`src/rtl/lfsr_pkg.sv`:
```
// rtl/lfsr_pkg.sv - shared constants, maximal-length tap table and seed rotate helper for lfsr_bank
package lfsr_pkg;

    localparam int          LFSR_DEFAULT_WIDTH    = 17;
    localparam int          LFSR_DEFAULT_CHANNELS = 4;
    localparam logic [31:0] LFSR_DEFAULT_TAPS     = 32'h0001_2000;
    localparam logic [31:0] LFSR_DEFAULT_SEED     = 32'h0000_002B;

    // Bit i set means state[i] feeds the XOR; shift direction is toward the MSB.
    function automatic logic [31:0] lfsr_max_taps(input int unsigned width);
        case (width)
            3:       return 32'h0000_0006;
            4:       return 32'h0000_000C;
            5:       return 32'h0000_0014;
            6:       return 32'h0000_0030;
            7:       return 32'h0000_0060;
            8:       return 32'h0000_00B8;
            9:       return 32'h0000_0110;
            10:      return 32'h0000_0240;
            11:      return 32'h0000_0500;
            12:      return 32'h0000_0829;
            13:      return 32'h0000_100D;
            14:      return 32'h0000_2015;
            15:      return 32'h0000_6000;
            16:      return 32'h0000_D008;
            17:      return 32'h0001_2000;
            18:      return 32'h0002_0400;
            19:      return 32'h0004_0023;
            20:      return 32'h0009_0000;
            21:      return 32'h0014_0000;
            22:      return 32'h0030_0000;
            23:      return 32'h0042_0000;
            24:      return 32'h00E1_0000;
            25:      return 32'h0120_0000;
            26:      return 32'h0200_0023;
            27:      return 32'h0400_0013;
            28:      return 32'h0900_0000;
            29:      return 32'h1400_0000;
            30:      return 32'h2000_0029;
            31:      return 32'h4800_0000;
            32:      return 32'h8020_0003;
            default: return 32'h0000_0000;
        endcase
    endfunction

    // Rotate the low 'width' bits of seed left by rot; a nonzero seed stays nonzero.
    function automatic logic [31:0] lfsr_seed_rotl(input logic [31:0] seed,
                                                   input int unsigned rot,
                                                   input int unsigned width);
        logic [31:0] r;
        int unsigned k;
        r = '0;
        for (int i = 0; i < 32; i++) begin
            if (i < width) begin
                k = (i + rot) % width;
                r[k[4:0]] = seed[i];
            end
        end
        return r;
    endfunction

endpackage

```
`src/rtl/lfsr_core.sv`:
```
// rtl/lfsr_core.sv - one Fibonacci LFSR channel with load, lock-up protection and wrap detect
module lfsr_core
    import lfsr_pkg::*;
#(
    parameter int               WIDTH = LFSR_DEFAULT_WIDTH,
    parameter logic [WIDTH-1:0] TAPS  = WIDTH'(LFSR_DEFAULT_TAPS),
    parameter logic [WIDTH-1:0] SEED  = WIDTH'(LFSR_DEFAULT_SEED)
)(
    input  logic             clk,
    input  logic             rst_n,
    input  logic             i_adv,
    input  logic             i_load,
    input  logic [WIDTH-1:0] i_load_data,
    output logic [WIDTH-1:0] o_state,
    output logic             o_wrap
);

    logic [WIDTH-1:0] r_state;
    logic             r_wrap;
    logic             w_fb;
    logic [WIDTH-1:0] w_next;

    assign w_fb   = ^(r_state & TAPS);
    assign w_next = {r_state[WIDTH-2:0], w_fb};

    // Load wins over advance; zero data would lock the register, so it restores the seed.
    always_ff @(posedge clk) begin
        if (!rst_n) begin
            r_state <= SEED;
            r_wrap  <= 1'b0;
        end else if (i_load) begin
            r_state <= (i_load_data == '0) ? SEED : i_load_data;
            r_wrap  <= 1'b0;
        end else if (i_adv) begin
            r_state <= w_next;
            r_wrap  <= (w_next == SEED);
        end else begin
            r_wrap  <= 1'b0;
        end
    end

    assign o_state = r_state;
    assign o_wrap  = r_wrap;

endmodule

```
`src/rtl/lfsr_bank.sv`:
```
// rtl/lfsr_bank.sv - bank of independent LFSR channels with a round-robin valid/ready read port
module lfsr_bank
    import lfsr_pkg::*;
#(
    parameter int               WIDTH    = LFSR_DEFAULT_WIDTH,
    parameter int               CHANNELS = LFSR_DEFAULT_CHANNELS,
    parameter logic [WIDTH-1:0] TAPS     = WIDTH'(LFSR_DEFAULT_TAPS),
    parameter logic [WIDTH-1:0] SEED     = WIDTH'(LFSR_DEFAULT_SEED),
    localparam int              CH_W     = (CHANNELS > 1) ? $clog2(CHANNELS) : 1
)(
    input  logic                      clk,
    input  logic                      rst_n,
    input  logic [CHANNELS-1:0]       step_en,
    input  logic                      load_en,
    input  logic [CH_W-1:0]           load_ch,
    input  logic [WIDTH-1:0]          load_data,
    output logic [CHANNELS*WIDTH-1:0] state_out,
    output logic [CHANNELS-1:0]       wrap_tick,
    output logic                      rd_valid,
    input  logic                      rd_ready,
    output logic [WIDTH-1:0]          rd_data,
    output logic [CH_W-1:0]           rd_ch
);

    logic [WIDTH-1:0]    w_states [CHANNELS];
    logic [CHANNELS-1:0] w_adv;
    logic [CHANNELS-1:0] w_load;
    logic                w_hs;
    logic [CH_W-1:0]     w_rd_ch_next;
    logic                r_rd_valid;
    logic [CH_W-1:0]     r_rd_ch;

    assign w_hs = r_rd_valid & rd_ready;

    for (genvar c = 0; c < CHANNELS; c++) begin : g_ch
        localparam logic [WIDTH-1:0] SEED_C = WIDTH'(lfsr_seed_rotl(32'(SEED), c, WIDTH));

        // A step request and a read of the same channel merge into a single advance.
        assign w_adv[c]  = step_en[c] | (w_hs & (r_rd_ch == CH_W'(c)));
        assign w_load[c] = load_en & (load_ch == CH_W'(c));

        lfsr_core #(
            .WIDTH (WIDTH),
            .TAPS  (TAPS),
            .SEED  (SEED_C)
        ) u_core (
            .clk         (clk),
            .rst_n       (rst_n),
            .i_adv       (w_adv[c]),
            .i_load      (w_load[c]),
            .i_load_data (load_data),
            .o_state     (w_states[c]),
            .o_wrap      (wrap_tick[c])
        );

        assign state_out[c*WIDTH +: WIDTH] = w_states[c];
    end

    always_comb begin
        rd_data = '0;
        for (int c = 0; c < CHANNELS; c++) begin
            if (r_rd_ch == CH_W'(c)) begin
                rd_data = w_states[c];
            end
        end
    end

    assign w_rd_ch_next = (r_rd_ch == CH_W'(CHANNELS - 1)) ? '0 : r_rd_ch + CH_W'(1);

    always_ff @(posedge clk) begin
        if (!rst_n) begin
            r_rd_valid <= 1'b0;
            r_rd_ch    <= '0;
        end else begin
            r_rd_valid <= 1'b1;
            if (w_hs) begin
                r_rd_ch <= w_rd_ch_next;
            end
        end
    end

    assign rd_valid = r_rd_valid;
    assign rd_ch    = r_rd_ch;

endmodule

```
`config.mk`:
```
export PLATFORM = ihp-sg13g2
export DESIGN_NAME = lfsr_bank
export DESIGN_NICKNAME = d
export VERILOG_FILES = /design/src/rtl/lfsr_pkg.sv /design/src/rtl/lfsr_core.sv /design/src/rtl/lfsr_bank.sv
export SDC_FILE = /design/constraint.sdc
export NUM_CORES = 1
export LEC_CHECK = 0
export BUFFER_PORTS_ARGS = -buffer_cell sg13g2_buf_2
export CAP_MARGIN = 20
export CORE_MARGIN = 20
export CORE_UTILIZATION = 50
export DETAILED_ROUTE_END_ITERATION = 7
export GPL_TIMING_DRIVEN = 0
export HOLD_SLACK_MARGIN = 0.02
export PLACE_DENSITY = 0.78
export SYNTH_ARGS = -nofsm -noshare
export SYNTH_HDL_FRONTEND = slang
export SYNTH_SLANG_ARGS = --single-unit
```
`constraint.sdc`:
```
create_clock -name clk -period 1 [get_ports clk]
set_input_delay 0.05 -clock clk [delete_from_list [all_inputs] [get_ports clk]]
set_output_delay 0.05 -clock clk [all_outputs]
set_load 0.005 [all_outputs]
```
# Word level (Yosys, flattened, before mapping)
# Cells that the tools add are included.
[word_totals] output_inout_bits=92 wordCells=72 reg_bits=75
[op_classes] muxes=18 n_reduce_logical=15 addsub=1 n_eq_ne=10 bitwise=18
[ops] cell="$mux 17" count=16
[ops] cell="$reduce_xor 17->1" count=4
[ops] cell="$eq 17x6->1 const B" count=1
[ops] cell="$eq 17x7->1 const B" count=1
[ops] cell="$eq 17x8->1 const B" count=1
[ops] cell="$eq 17x9->1 const B" count=1
[ops] cell="$logic_not 17->1" count=1
[ops] cell="$reduce_or 3->1" count=4
[ops] cell="$and 1x1->1" count=9
[ops] cell="$eq 2x2->1 const B" count=4
[ops] cell="$reduce_bool 2->1" count=4
[ops] cell="$not 1->1" count=5
[ops] cell="$eq 2x1->1 const B" count=2
[ops] cell="$logic_not 2->1" count=2
[ops] cell="$or 1x1->1" count=4
[ops] cell="$add 2x1->2 const B" count=1
[ops] cell="$mux 2" count=1
[ops] cell="$mux 1" count=1

# Depth between registers and ports, before layout
# Gate-level depths: netlist of run 1.
[depth] depth_word=5 ltp_mapped=8

# Cells and area by module
# Synthesis of run 1 repeated with hierarchy kept, for this count alone.
[unflattened] hier_cells=553 area_unflattened_um2=8901.4
[modules_own_cells] mod="lfsr_core (g_ch[2].u_core)" seq_area_each_um2=881.8 n_inst=1 cells_each=126 area_per_inst_um2=1959.6
[modules_own_cells] mod="lfsr_core (g_ch[3].u_core)" seq_area_each_um2=881.8 n_inst=1 cells_each=124 area_per_inst_um2=1957.7
[modules_own_cells] mod="lfsr_core (g_ch[1].u_core)" seq_area_each_um2=881.8 n_inst=1 cells_each=127 area_per_inst_um2=1914.2
[modules_own_cells] mod="lfsr_core (g_ch[0].u_core)" seq_area_each_um2=881.8 n_inst=1 cells_each=127 area_per_inst_um2=1897.9
[modules_own_cells] mod="lfsr_bank" seq_area_each_um2=147.0 n_inst=1 cells_each=49 area_per_inst_um2=1172.1

# Least setup slack after synthesis of run 1
# No wires, ideal clock.
[synth_path] path_kind="register -> register" startpoint="register r_rd_ch[0], in the netlist rd_ch[0]" endpoint="register g_ch[3].u_core.r_state[10]" setup_slack_ps=-91 stages_incl_launch_ff=9 path_buffers=4 required_time_ps=878 t_arrival_ps=969 path_cell_list="dfrbpq_1 buf_8 and4_1 buf_8 or2_1 buf_8 buf_16 mux2_1 a21oi_2"
[synth_between] elab_chain_len=4
[synth_lines] element="start: declaration" line="lfsr_bank.sv:31" text="logic [CH_W-1:0] r_rd_ch;"
[synth_lines] element="start signal: assignment" line="lfsr_bank.sv:77" text="r_rd_ch <= w_rd_ch_next;"
[synth_lines] element="$eq 2x2->1" line="lfsr_bank.sv:39" text="assign w_adv[c] = step_en[c] | (w_hs & (r_rd_ch == CH_W'(c)));"
[synth_lines] element="$and 1x1->1" line="lfsr_bank.sv:39"
[synth_lines] element="$or 1x1->1" line="lfsr_bank.sv:39"
[synth_lines] element="$reduce_bool 2->1 (no line)"
[synth_lines] element="end signal: assignment" line="lfsr_core.sv:32" text="r_state <= (i_load_data == '0) ? SEED : i_load_data;"
[synth_lines] element="end signal: assignment" line="lfsr_core.sv:35" text="r_state <= w_next;"
[synth_lines] element="end: declaration" line="lfsr_core.sv:18" text="logic [WIDTH-1:0] r_state;"
# Every way passes these cells.
# A chain may end at the register's enable or synchronous reset.

# Worst setup path after layout of run 1
[layout_path] startpoint="register r_rd_ch[1], in the netlist rd_ch[1]" endpoint="register g_ch[2].u_core.r_state[8]"
[layout_between] elab_chain_len=4
[layout_lines] element="$eq 2x2->1" line="lfsr_bank.sv:39"
[layout_lines] element="$and 1x1->1" line="lfsr_bank.sv:39"
[layout_lines] element="$or 1x1->1" line="lfsr_bank.sv:39"
[layout_lines] element="$reduce_bool 2->1 (no line)"
[layout_lines] element="end signal: assignment" line="lfsr_core.sv:32"
[layout_lines] element="end signal: assignment" line="lfsr_core.sv:35"
[layout_lines] element="end: declaration" line="lfsr_core.sv:18"
# Every way passes these cells.

==> results of run 1 <==
==> registers in the layout (all words and copies together), names as in the netlist <==
signal	count
g_ch.u_core.o_wrap	4
rd_ch	2
rd_valid	1
g_ch.u_core.o_state	68
==> worst max-delay path by stage <==
stage / start / to / slack (ns) / cells after the start
2_1_floorplan: rd_ch[1]$_SDFFE_PN0P_ / g_ch[3].u_core.o_state[10]$_SDFFE_PN0P_ / -0.08 / 8
3_3_place_gp: rd_ch[1]$_SDFFE_PN0P_ / g_ch[3].u_core.o_state[8]$_SDFFE_PN1P_ / -0.13 / 8
3_5_place_dp: rd_ch[1]$_SDFFE_PN0P_ / g_ch[1].u_core.o_state[16]$_SDFFE_PN0P_ / -0.96 / 11
4_1_cts: rd_ch[1]$_SDFFE_PN0P_ / rd_data[11] / -0.23 / 6
5_1_grt: rd_ch[1]$_SDFFE_PN0P_ / g_ch[2].u_core.o_state[8]$_SDFFE_PN0P_ / -0.32 / 10
6_report: rd_ch[1]$_SDFFE_PN0P_ / g_ch[2].u_core.o_state[8]$_SDFFE_PN0P_ / -0.26 / 10
==> power groups by stage <==
stage / clock [mW] / sequential, mW / combinational (mW)
after floorplan: 0 / 4.41 / 0.714
after global placement: 0 / 4.47 / 1.14
after detailed placement: 0 / 4.47 / 1.21
after CTS: 2.27 / 4.44 / 1.51
after global routing: 2.41 / 4.47 / 1.73
final: 2.28 / 4.46 / 1.65
==> kinds of logic after synthesis <==
| group | count (synthesis) | share of synthesized area |
|---|---|---|
| multiplexers | 81 | 0.213 |
| AND/OR/NAND/NOR | 81 | 0.0885 |
| buffers and inverters | 114 | 0.112 |
| flip-flops | 75 | 0.433 |
| AO/OA/AOI/OAI | 126 | 0.142 |
| XOR/XNOR | 6 | 0.0103 |
| other | 1 | 0.000855 |
==> metal layers <==
metal   global-route usage  wire length, um
Metal3               0.195            12200
Metal2               0.347            13900
Metal4              0.0140             3720
Metal5                   0               60
==> final cells by class <==
cell class              instances  area, um2  area share
multi-input cells             294       4050       0.323
flip-flops and latches         75       3680       0.293
repair buffers                209       2780       0.222
plain buffers                  42        635      0.0506
tie cells                      75        544      0.0434
clock buffers                  27        464      0.0370
inverters                      66        359      0.0286
clock inverters                 5       27.2     0.00217
==> stage by stage <==
| step | hold slack [ns] | power, mW |
|---|---|---|
| 3_5_place_dp | 0.150 | 5.69 |
| 2_1_floorplan | 0.0822 | 5.12 |
| 4_1_cts | 0.0237 | 8.21 |
| 6_report | 0.0517 | 8.38 |
| 3_3_place_gp | 0.148 | 5.61 |
| 5_1_grt | 0.0250 | 8.61 |
==> timing repair <==
action / CTS / global route
setup buffers: 30 / 13
pin swaps: 22 / 3
endpoints found under the hold margin: 53 / 1
hold buffers: 20 / 1
endpoints found under the setup margin: 88 / 89
resized for setup: 104 / 23
==> placed cells by master (no fill, tap or decap), types with 4 or more instances in the layout <==
cell	synthesis	final
buf_2	9	131
tiehi	1	75
dfrbpq_1	75	72
inv_1	66	71
buf_1	25	68
mux2_1	64	64
o21ai_1	53	53
a21oi_2	4	34
buf_8	7	27
buf_16	2	25
nor2_1	22	21
dlygate4sd3_1	0	21
a21oi_1	50	20
mux4_1	17	17
a22oi_1	16	16
nor4_1	12	12
nor3_1	13	10
nand4_1	8	8
nand2b_1	7	7
buf_4	5	6
and2_1	5	4
xor2_1	4	4
==> worst max-delay path: cells and delay by family (launching register included) <==
kind | cells | cell delay [ns]
AOI/OAI and AO/OA | 2 | 0.16
buffers and inverters | 6 | 0.50
DFF | 1 | 0.22
muxes | 1 | 0.14
and+or+nand+nor | 1 | 0.11
==> Implementation_results.wiki, run 1 <==
{| class="wikitable"
! Metric !! Value
|-
| R2r endpoint || g_ch[2].u_core.o_state[8]$_SDFFE_PN0P_
|-
| Required arrival time at the worst endpoint || 1.22 ns
|-
| N_taps || 0
|-
| First-pass GRT wire length || 41100 um
|-
| Post-layout min period || 1.26 ns
|-
| Worst setup margin || -0.263 ns
|-
| Setup-violating endpoint count in the final report || 89
|-
| HPWL reported at the end of detailed placement || 20000 um
|-
| Total of buffers placed on input and output ports || 118
|-
| Kind of critical path || reg -> reg
|-
| Vias after detailed routing || 5345
|-
| Count of boundary I/O pins || 119
|-
| Violated checks || max-fanout violations, negative setup slack
|-
| Arrival time reported for the critical path endpoint || 1.48 ns
|-
| Launching element type of the critical path || flop
|-
| Final nets || 807
|-
| Worst Hold Path EP || g_ch[1].u_core.o_state[0]$_SDFFE_PN0P_
|-
| Utilization of the core after routing || 0.773
|-
| DR DRC count || 0
|-
| Wire length after detailed routing || 29800 um
|-
| List of most frequent post-synthesis cells || dfrbpq_1 (75), inv_1 (66), mux2_1 (64), o21ai_1 (53), a21oi_1 (50)
|-
| Clock transition at the registers of the reported paths || 0.04 ns
|-
| Fraction of final layout cells with drive strength greater than 1 || 0.294
|-
| Hold Fails Final Rpt || 0
|-
| Number of distinct standard cells referenced by the synthesized netlist || 30
|-
| Highest clock rate || 792 MHz
|-
| Level count of the clock H-tree || 4
|-
| Register bit total from synthesis || 75
|-
| Clock tree root driver cell || buf_4
|-
| Max clock buf depth || 2
|-
| Sequential fraction of the synthesis area || 0.433
|-
| Most common cell in the netlist || dfrbpq_1
|-
| Number of placement rows || 33
|-
| Register-to-Register Path Depth || 10
|-
| Clock sink total || 75
|-
| Clock Latency Late Sink || 0.35 ns
|-
| Max Clock Skew || 0.0101 ns
|-
| Pin count of the biggest net entering global routing || 17
|-
| Antenna diode count || 0
|-
| Warnings, synthesis || 1
|-
| Sequence of cells on the critical path || buf_2 > buf_2 > nor2b_2 > a21oi_2 > buf_4 > buf_16 > buf_16 > buf_16 > mux2_1 > a21oi_2
|-
| Clock tree from TritonCTS || done
|-
| Maximum fanout encountered on the critical timing path || 8
|-
| Run status || finished, violations left
|-
| Cell at the slowest stage of the critical path || dfrbpq_2
|-
| Via-per-instance ratio || 6.74
|-
| Power density relative to cell area || 668 mW/mm2
|-
| Cell area after layout || 0.0125 mm2
|-
| Full die area || 0.0290 mm2
|-
| Number of standard cells in the layout, taps in and fillers out || 793
|-
| Max_slew headroom || 0.894
|-
| Gpl congestion || 0.529
|-
| Global-route usage over all layers || 0.134
|-
| Cell internal pwr || 6.49 mW
|-
| Worst Tran Pin Value || 0.265 ns
|-
| Horizontal die dimension || 170 um
|-
| WL per Instance || 37.6 um
|-
| Vias in the first global route || 5006
|-
| Worst VDD drop || 7.91 mV
|-
| Sequential share of power || 0.532
|-
| Fraction of the cycle the final worst path needs || 1.26
|-
| Reg2Reg Launch Point || rd_ch[1]$_SDFFE_PN0P_
|-
| Number of DRC markers after the initial detailed-route iteration || 479
|-
| Area added between synthesis and finish || 47.8%
|-
| Number of cells traversed by the worst hold path || 4
|-
| Max-fanout violation count || 1
|-
| Cells after synthesis || 484
|-
| Number of buffers created by CTS || 17
|-
| Post-synthesis area per instance || 17.5 um2
|-
| Pre-CTS setup slack || -0.962 ns
|-
| Worst R2R Setup Slack || -0.26 ns
|-
| Antenna violations before repair || 0
|-
| Net Sw Frac || 0.225
|-
| Capturing element type of the critical path || flop
|-
| Leading cell types by total area after synthesis || dfrbpq_1 (43%), mux2_1 (14%), mux4_1 (7.6%)
|-
| Area of the mapped netlist || 0.00848 mm2
|-
| Maximum Capacitance Violations || 0
|-
| Cell area after placement || 0.0103 mm2
|-
| Relative contribution of combinational cells to total power || 0.197
|-
| Hold Path Origin || load_data[0]
|-
| RSZ-0062 raised after global routing || true
|-
| Path category of the worst min-delay check || in -> reg
|-
| Area share of the largest cell type after synthesis || 0.433
|-
| Detailed-router iteration count before antenna repair || 4
|-
| Clock power frac || 0.272
|-
| Cell type with the highest occurrence count on the critical path || buf_16
|-
| Global route total overflow || 0
|-
| Starting density of the core || 0.523
|-
| Final max-slew violation count || 0
|-
| Accumulated negative setup slack || -15.80 ns
|-
| Placed cell count || 707
|-
| Die height || 170 um
|-
| Switching component of the power || 1.88 mW
|-
| Critical path's largest stage delay || 0.22 ns
|-
| Commonest register cell after synthesis || dfrbpq_1
|-
| Routed Antenna Nets || 0
|-
| Number of filler instances in the final layout || 587
|-
| Most area-hungry cell type in the Yosys netlist || dfrbpq_1
|-
| Floorplan core area || 0.0162 mm2
|-
| Total leakage power || 364 nW
|}
No activity file was read; power rests on OpenSTA's default activity.
==> run 2: changes to the inputs <==
--- a/config.mk
+++ b/config.mk
@@ -7,7 +7,6 @@
 export LEC_CHECK = 0
 export BUFFER_PORTS_ARGS = -buffer_cell sg13g2_buf_2
 export CAP_MARGIN = 20
-export CORE_MARGIN = 20
 export CORE_UTILIZATION = 50
 export DETAILED_ROUTE_END_ITERATION = 7
 export GPL_TIMING_DRIVEN = 0
==> run 2 against run 1 <==
The flow still finishes with violations (max-fanout violations, negative setup slack). First-iteration DRC count rose by 29%. Register-to-register slack got worse by 0.02 ns. Clock skew fell by 0.0039 ns. Sequential share of layout area fell by 0.22 points. Setup slack got worse by 0.024 ns. Critical endpoint is now g_ch[3].u_core.o_state[8]$_SDFFE_PN1P_. Largest cell class unchanged.
==> Implementation_results.wiki, run 2 (same netlist as run 1, synthesis figures left out) <==
{| class="wikitable"
! Metric !! Value
|-
| Routed Antenna Nets || 0 (unchanged)
|-
| R2r endpoint || g_ch[3].u_core.o_state[8]$_SDFFE_PN1P_
|-
| Max_slew headroom || 0.882 (-0.0122)
|-
| HPWL reported at the end of detailed placement || 19800 um (-1.1%)
|-
| Clock Latency Late Sink || 0.34 ns (about the same)
|-
| Starting density of the core || 0.509 (-0.0135)
|-
| Fraction of the cycle the final worst path needs || 1.29 (+0.0243)
|-
| DR DRC count || 0 (unchanged)
|-
| Final max-slew violation count || 0 (unchanged)
|-
| Path category of the worst min-delay check || in -> reg
|-
| Detailed-routed wire length on Metal4 || 3910 um (+5.1%)
|-
| Vias in the first global route || 5076 (+1.4%)
|-
| Arrival time reported for the critical path endpoint || 1.49 ns (about the same)
|-
| Max Clock Skew || 0.00624 ns (-0.00389 ns)
|-
| Cell area after placement || 0.0103 mm2 (unchanged)
|-
| Maximum Capacitance Violations || 0 (unchanged)
|-
| Number of placement rows || 34 (+3.0%)
|-
| Antenna violations before repair || 0 (unchanged)
|-
| Post-layout min period || 1.29 ns (+0.0243 ns)
|-
| Max clock buf depth || 2 (unchanged)
|-
| Number of DRC markers after the initial detailed-route iteration || 618 (+29%)
|-
| Global route total overflow || 0 (unchanged)
|-
| Cell area after layout || 0.0126 mm2 (+0.71%)
|-
| Wire length after detailed routing || 30400 um (+2.0%)
|-
| Worst setup margin || -0.287 ns (-0.0243 ns)
|-
| Launching element type of the critical path || flop
|-
| Placed cell count || 707 (unchanged)
|-
| Detailed-router iteration count before antenna repair || 7 (+3)
|-
| Storage element area || 0.00368 mm2 (about the same)
|-
| Count of boundary I/O pins || 119 (unchanged)
|-
| Hold Path Origin || load_data[16]
|-
| Hold Fails Final Rpt || 0 (unchanged)
|-
| Maximum fanout encountered on the critical timing path || 7 (-1)
|-
| Worst VDD drop || 7.58 mV (-4.2%)
|-
| Area of the multi-input gates || 0.00408 mm2 (+0.85%)
|-
| Vias after detailed routing || 5406 (+1.1%)
|-
| Clock transition at the registers of the reported paths || 0.04 ns (about the same)
|-
| Highest clock rate || 777 MHz (-1.9%)
|-
| Max-fanout violation count || 1 (unchanged)
|-
| Fraction of final layout cells with drive strength greater than 1 || 0.301 (+0.00681)
|-
| Capturing element type of the critical path || flop
|-
| Register-to-Register Path Depth || 8 (-2)
|-
| Overall Power || 8.40 mW (+0.21%)
|-
| Floorplan core area || 0.0167 mm2 (+2.7%)
|-
| Wl on Metal2 || 14500 um (+4.2%)
|-
| Most frequent standard cell in the layout excluding fill and tap cells || buf_2
|-
| Horizontal die dimension || 165 um (-2.9%)
|-
| Antenna diode count || 0 (unchanged)
|-
| Setup-violating endpoint count in the final report || 88 (-1.1%)
|-
| Final nets || 809 (+0.25%)
|-
| Total leakage power || 391 nW (+7.5%)
|-
| Die height || 165 um (-2.9%)
|-
| First-pass GRT wire length || 41800 um (+1.5%)
|-
| Via-per-instance ratio || 6.80 (+0.89%)
|-
| Worst R2R Setup Slack || -0.29 ns (-0.02 ns)
|-
| Total of buffers placed on input and output ports || 118 (unchanged)
|-
| Number of standard cells in the layout, taps in and fillers out || 795 (+0.25%)
|-
| N_taps || 0 (unchanged)
|-
| Max reg flops || 68 (unchanged)
|-
| Violated checks || max-fanout violations, negative setup slack
|-
| Worst Hold Path EP || g_ch[3].u_core.o_state[16]$_SDFFE_PN0P_
|-
| Accumulated negative setup slack || -15.31 ns (+0.488 ns)
|-
| Clock tree root driver cell || buf_4
|-
| WL per Instance || 38.3 um (+1.7%)
|-
| Number of buffers created by CTS || 17 (unchanged)
|-
| Pin count of the biggest net entering global routing || 17 (unchanged)
|-
| Reg2Reg Launch Point || rd_ch[1]$_SDFFE_PN0P_
|-
| Area added between synthesis and finish || 48.9%
|-
| Kind of critical path || reg -> reg
|-
| Worst Tran Pin Value || 0.296 ns (+0.0307 ns)
|-
| Number of cells traversed by the worst hold path || 3 (-1)
|-
| Number of filler instances in the final layout || 602 (+2.6%)
|-
| Level count of the clock H-tree || 4 (unchanged)
|-
| RSZ-0062 raised after global routing || true
|-
| Commonest cells after routing, fill and taps aside || buf_2 (131), tiehi (75), dfrbpq_1 (73)
|-
| Clock sink total || 75 (unchanged)
|-
| Clock tree from TritonCTS || done
|-
| Power density relative to cell area || 665 mW/mm2 (-0.50%)
|-
| Run status || finished, violations left
|-
| Gpl congestion || 0.513 (-3.1%)
|-
| Full die area || 0.0273 mm2 (-5.8%)
|-
| Routed length on Metal3 || 11900 um (-2.1%)
|-
| Global-route usage over all layers || 0.145 (+0.0112)
|-
| Required arrival time at the worst endpoint || 1.20 ns (-0.02 ns)
|}
## run 2: cell types whose count changed in the layout (fill, tap and decap cells not counted), moves of 2 or more
cell     previous run  this run
nor4_1             12        10
nor4_2              0         2
a21oi_2            34        36
buf_4               6         4
a21oi_1            20        18
buf_8              27        31
## run 2: worst max-delay path by stage
stage | startpoint | cells past startpoint | to | slack [ns]
finish | rd_ch[1]$_SDFFE_PN0P_ | 8 | g_ch[3].u_core.o_state[8]$_SDFFE_PN1P_ | -0.29
global route | rd_ch[1]$_SDFFE_PN0P_ | 8 | g_ch[3].u_core.o_state[8]$_SDFFE_PN1P_ | -0.32
CTS | rd_ch[1]$_SDFFE_PN0P_ | 6 | rd_data[12] | -0.24
detailed placement | rd_ch[1]$_SDFFE_PN0P_ | 11 | g_ch[1].u_core.o_state[12]$_SDFFE_PN0P_ | -0.95
global placement | rd_ch[1]$_SDFFE_PN0P_ | 8 | g_ch[3].u_core.o_state[8]$_SDFFE_PN1P_ | -0.13
floorplan | rd_ch[1]$_SDFFE_PN0P_ | 8 | g_ch[3].u_core.o_state[10]$_SDFFE_PN0P_ | -0.08
## run 2: through the flow
stage / util / hold WS (ns) / setup slack [ns]
2_1_floorplan: - / 0.0822 / -0.0803
3_3_place_gp: 0.608 / 0.148 / -0.129
3_5_place_dp: 0.621 / 0.153 / -0.946
4_1_cts: 0.747 / 0.0250 / -0.241
5_1_grt: 0.758 / 0.0230 / -0.319
6_report: 0.758 / 0.0279 / -0.287
## run 2: worst max-delay path, cell delays in order (launching register included)
cell,delay [ns]
dfrbpq_2,0.23
buf_2,0.11
and4_2,0.20
or2_1,0.12
buf_8,0.10
buf_16,0.07
buf_16,0.07
mux2_1,0.16
a22oi_1,0.09
## run 2: area by class of cell
| class | count | area share |
|---|---|---|
| flip-flops and latches | 75 | 0.291 |
| plain buffers | 40 | 0.0490 |
| inverters | 66 | 0.0284 |
| repair buffers | 213 | 0.226 |
| clock buffers | 27 | 0.0368 |
| clock inverters | 5 | 0.00215 |
| multi-input cells | 294 | 0.323 |
| tie cells | 75 | 0.0431 |
## run 2: per-layer routing
| metal | up-vias | share of wire | track usage |
|---|---|---|---|
| Metal5 | - | 0.0043 | 0 |
| Metal4 | 21 | 0.13 | 0.0238 |
| Metal3 | 511 | 0.39 | 0.203 |
| Metal2 | 2559 | 0.48 | 0.377 |
| Metal1 | 2315 | - | - |
## run 2: power by group
part	internal [mW]	switching (mW)	total, mW
combinational	0.908	0.767	1.68
clock	1.33	0.917	2.25
sequential	4.27	0.203	4.47
total	6.51	1.89	8.40
## run 2: timing repair
| item | 4_1_cts | 5_1_grt |
|---|---|---|
| setup endpoints to repair | 88 | 89 |
| hold buffers | 20 | 0 |
| setup buffers | 38 | 13 |
| hold endpoints to repair | 51 | 0 |
| pin swaps | 22 | 6 |
| gates resized for setup | 121 | 32 |
==> run 3: changes to the inputs <==
--- a/config.mk
+++ b/config.mk
@@ -7,11 +7,13 @@
 export LEC_CHECK = 0
 export BUFFER_PORTS_ARGS = -buffer_cell sg13g2_buf_2
 export CAP_MARGIN = 20
-export CORE_UTILIZATION = 50
+export CORE_UTILIZATION = 51
 export DETAILED_ROUTE_END_ITERATION = 7
+export GPL_ROUTABILITY_DRIVEN = 0
 export GPL_TIMING_DRIVEN = 0
 export HOLD_SLACK_MARGIN = 0.02
-export PLACE_DENSITY = 0.78
+export PLACE_DENSITY = 0.79
 export SYNTH_ARGS = -nofsm -noshare
 export SYNTH_HDL_FRONTEND = slang
+export SYNTH_HIERARCHICAL = 1
 export SYNTH_SLANG_ARGS = --single-unit
==> run 3 against run 2 <==
The run still ends with max-fanout violations, negative setup slack unresolved. Non-clock buffer count is 1 lower. Critical path depth is 3 higher. Worst hold slack worse by 0.014 ns. Utilization is 3.4 points higher. Combinational power hardly changed. Setup slack worse by 0.32 ns. Wire length is 13% higher. Register-to-register slack worse by 0.32 ns. Clock skew is 0.0024 ns higher. Final area is 6.1% higher. Fmax is 20% lower. Critical endpoint is now g_ch[3].u_core/o_state[3]$_SDFFE_PN1P_.
==> Implementation_results.wiki, run 3 <==
{| class="wikitable"
! Metric !! Value
|-
| Number of buffers created by CTS || 17 (unchanged)
|-
| Cells after synthesis || 553 (+14%)
|-
| Net Sw Frac || 0.236 (+0.0113)
|-
| Antenna diode count || 0 (unchanged)
|-
| Capturing element type of the critical path || flop
|-
| Commonest register cell after synthesis || dfrbpq_1
|-
| Reg2Reg Launch Point || rd_ch[1]$_SDFFE_PN0P_
|-
| N_taps || 0 (unchanged)
|-
| Routed Antenna Nets || 0 (unchanged)
|-
| Level count of the clock H-tree || 4 (unchanged)
|-
| Maximum Capacitance Violations || 0 (unchanged)
|-
| Max Clock Skew || 0.00869 ns (+0.00245 ns)
|-
| Register-to-Register Path Depth || 11 (+3)
|-
| Most common cell in the netlist || dfrbpq_1
|-
| Max_slew headroom || 0.882 (about the same)
|-
| Worst Hold Path EP || g_ch[0].u_core/o_state[8]$_SDFFE_PN0P_
|-
| Cell at the slowest stage of the critical path || dfrbpq_2
|-
| Antenna violations before repair || 0 (unchanged)
|-
| Pin count of the biggest net entering global routing || 17 (unchanged)
|-
| Clock tree from TritonCTS || done
|-
| Commonest cells after routing, fill and taps aside || buf_2 (135), tiehi (75), dfrbpq_1 (72)
|-
| Sequential share of power || 0.524 (-0.008)
|-
| Worst R2R Setup Slack || -0.61 ns (-0.32 ns)
|-
| DR DRC count || 0 (unchanged)
|-
| Register bit total from synthesis || 75 (unchanged)
|-
| Cell area after placement || 0.0110 mm2 (+5.9%)
|-
| Global route total overflow || 0 (unchanged)
|-
| Setup-violating endpoint count in the final report || 89 (+1.1%)
|-
| R2r endpoint || g_ch[3].u_core/o_state[3]$_SDFFE_PN1P_
|-
| Number of distinct standard cells referenced by the synthesized netlist || 28 (-6.7%)
|-
| Relative contribution of combinational cells to total power || 0.197 (-0.003)
|-
| Area of the mapped netlist || 0.00890 mm2 (+4.9%)
|-
| Final nets || 882 (+9.0%)
|-
| Number of filler instances in the final layout || 604 (+0.33%)
|-
| Cell area after layout || 0.0134 mm2 (+6.1%)
|-
| Most frequent standard cell in the layout excluding fill and tap cells || buf_2
|-
| Hold Fails Final Rpt || 0 (unchanged)
|-
| Peak-usage layer in the global routing report || Metal2
|-
| Run status || finished, violations left
|-
| Post-layout min period || 1.61 ns (+0.322 ns)
|-
| Fraction of final layout cells with drive strength greater than 1 || 0.355 (+0.0542)
|-
| Highest clock rate || 622 MHz (-20%)
|-
| Post-synthesis area per instance || 16.1 um2 (-8.2%)
|-
| Maximum fanout encountered on the critical timing path || 3 (-4)
|-
| Area added between synthesis and finish || 50.5%
|-
| RSZ-0062 raised after global routing || true
|-
| List of most frequent post-synthesis cells || dfrbpq_1 (75), nand2_1 (70), a21oi_1 (61), o21ai_1 (51)
|-
| Wire length after detailed routing || 34300 um (+13%)
|-
| Total leakage power || 364 nW (-6.9%)
|-
| Count of boundary I/O pins || 119 (unchanged)
|-
| Clock tree root driver cell || buf_4
|-
| Number of placement rows || 34 (unchanged)
|-
| Required arrival time at the worst endpoint || 1.21 ns (about the same)
|-
| Die height || 167 um (+1.1%)
|-
| Sum of buffers and inverters on the critical path || 6 (+2)
|-
| Total of buffers placed on input and output ports || 118 (unchanged)
|-
| Max reg flops || 68 (unchanged)
|-
| Arrival time reported for the critical path endpoint || 1.82 ns (+0.33 ns)
|-
| Overall Power || 8.47 mW (+0.91%)
|-
| Horizontal die dimension || 167 um (+1.1%)
|-
| Violated checks || max-fanout violations, negative setup slack
|-
| Clock Latency Late Sink || 0.35 ns (about the same)
|-
| Worst path top cell family by delay || buffers and inverters
|-
| Clock power frac || 0.278 (+0.010)
|-
| Hold Path Origin || load_data[8]
|-
| Full die area || 0.0279 mm2 (+2.3%)
|-
| Metal4 track demand over resource || 0.0316 (+0.00780)
|-
| Clock transition at the registers of the reported paths || 0.04 ns (about the same)
|-
| Floorplan core area || 0.0169 mm2 (+1.5%)
|-
| Number of DRC markers after the initial detailed-route iteration || 936 (+51%)
|-
| Max-fanout violation count || 1 (unchanged)
|-
| Worst setup margin || -0.609 ns (-0.322 ns)
|-
| Global-route usage over all layers || 0.154 (+0.00882)
|-
| Most area-hungry cell type in the Yosys netlist || dfrbpq_1
|-
| Warnings, synthesis || 7 (+6)
|-
| Worst VDD drop || 14.1 mV (+87%)
|-
| Area share of the largest cell type after synthesis || 0.413 (-0.0203)
|-
| Detailed-router iteration count before antenna repair || 5 (-2)
|-
| Final max-slew violation count || 0 (unchanged)
|-
| Kind of critical path || reg -> reg
|-
| Critical path's largest stage delay || 0.22 ns (about the same)
|-
| Area of the multi-input gates || 0.00495 mm2 (+21%)
|-
| WL per Instance || 39.5 um (+3.1%)
|-
| Worst Tran Pin Value || 0.295 ns (-0.000865 ns)
|-
| First-pass GRT wire length || 46800 um (+12%)
|-
| Vias in the first global route || 5594 (+10%)
|-
| Starting density of the core || 0.527 (+0.0173)
|-
| Cell internal pwr || 6.47 mW (-0.56%)
|-
| Hold Slack || 0.0138 ns (-0.0141 ns)
|-
| Sequence of cells on the critical path || buf_16 > buf_16 > nand3_1 > buf_4 > o21ai_1 > buf_4 > buf_1 > buf_8 > mux2_1 > nand2_1 > nand4_1
|-
| Number of cells traversed by the worst hold path || 3 (unchanged)
|-
| Vias after detailed routing || 6175 (+14%)
|-
| GRT Metal2 Usage || 0.401 (+0.0242)
|-
| Via-per-instance ratio || 7.11 (+4.6%)
|-
| HPWL reported at the end of detailed placement || 20700 um (+4.4%)
|-
| Global Route Metal3 Usage || 0.211 (+0.00787)
|-
| Power density relative to cell area || 632 mW/mm2 (-4.9%)
|-
| Leading cell types by total area after synthesis || dfrbpq_1 (41%), mux4_1 (7.3%), a21oi_1 (6.2%)
|-
| Fraction of the cycle the final worst path needs || 1.61 (+0.322)
|-
| Path category of the worst min-delay check || in -> reg
|-
| Sequential fraction of the synthesis area || 0.413 (-0.0203)
|-
| Cell count along the critical path || 11 (+3)
|-
| Storage element area || 0.00368 mm2 (about the same)
|-
| Max clock buf depth || 2 (unchanged)
|-
| Switching component of the power || 2.00 mW (+6.0%)
|-
| Launching element type of the critical path || flop
|-
| Clock sink total || 75 (unchanged)
|}
-- run 3: cell count changes after synthesis, moves of 17 or more --
cell,before,now
nand2b_1,7,24
nor2b_1,3,40
and2_1,5,40
mux2_1,64,19
inv_1,66,16
nand2_1,2,70
-- run 3: how the worst max path moves through the flow --
| stage | from | to | slack [ns] |
|---|---|---|---|
| finish | rd_ch[1]$_SDFFE_PN0P_ | g_ch[3].u_core/o_state[3]$_SDFFE_PN1P_ | -0.61 |
| CTS | rd_ch[1]$_SDFFE_PN0P_ | g_ch[3].u_core/o_state[10]$_SDFFE_PN0P_ | -0.40 |
| detailed placement | rd_ch[1]$_SDFFE_PN0P_ | g_ch[3].u_core/o_state[4]$_SDFFE_PN1P_ | -1.08 |
| floorplan | rd_ch[1]$_SDFFE_PN0P_ | g_ch[3].u_core/o_state[4]$_SDFFE_PN1P_ | -0.20 |
| global placement | rd_ch[1]$_SDFFE_PN0P_ | g_ch[2].u_core/o_state[6]$_SDFFE_PN0P_ | -0.41 |
| global route | rd_ch[1]$_SDFFE_PN0P_ | g_ch[3].u_core/o_state[3]$_SDFFE_PN1P_ | -0.64 |
-- run 3: cells by family (layout without fill, tap and decap cells) --
kind of cell,after synthesis,count (layout),share of synthesized area
and+or+nand+nor,264,264,0.276
AOI/OAI and AO/OA,112,112,0.114
DFF,75,75,0.413
buffers and inverters,55,300,0.0713
muxes,36,36,0.111
xor gates and xnor gates,6,6,0.00978
other,5,75,0.00408
-- run 3: timing repair --
item,4_1_cts,5_1_grt
setup endpoints to repair,89,90
endpoints found under the hold margin,14,0
gates cloned,0,0
hold buffers,12,0
pin swaps,40,18
gates resized for setup,161,34
setup buffers,42,16
-- run 3: cell type report --
class | count | share of cell area
tie | 75 | 0.0406
inverter | 16 | 0.00650
clock buffer | 27 | 0.0347
multi-input combinational | 418 | 0.369
buffer | 33 | 0.0431
sequential | 75 | 0.275
timing repair buffer | 219 | 0.229
clock inverter | 5 | 0.00203
-- run 3: layer usage --
layer / wire length (um) / part of all wire
Metal2: 14400 / 0.42
Metal3: 13200 / 0.39
Metal4: 6390 / 0.19
Metal5: 233 / 0.0068
-- run 3: power groups by stage --
stage               Combinational (mW)  Sequential [mW]  Clock [mW]
CTS                               1.52             4.42        2.26
global route                      1.75             4.45        2.48
floorplan                        0.712             4.36           0
finish                            1.67             4.44        2.36
global placement                  1.11             4.45           0
detailed placement                1.18             4.45           0
-- run 3: per-stage QoR --
stage                     std cells  TNS [ns]  setup WS (ns)  utilization
after floorplan                 623     -6.28         -0.202            -
after global placement          741    -19.63         -0.412        0.632
after detailed placement        778    -56.10          -1.08        0.648
after CTS                       860    -27.61         -0.399        0.780
after global routing            868    -40.11         -0.637        0.793
final                           868    -35.39         -0.609        0.793
-- run 3: worst register-to-register path, stage delays in order (launching register included) --
cell	delay [ns]
dfrbpq_2	0.22
buf_16	0.09
buf_16	0.06
nand3_1	0.09
buf_4	0.12
o21ai_1	0.19
buf_4	0.17
buf_1	0.10
buf_8	0.08
mux2_1	0.16
nand2_1	0.06
nand4_1	0.13
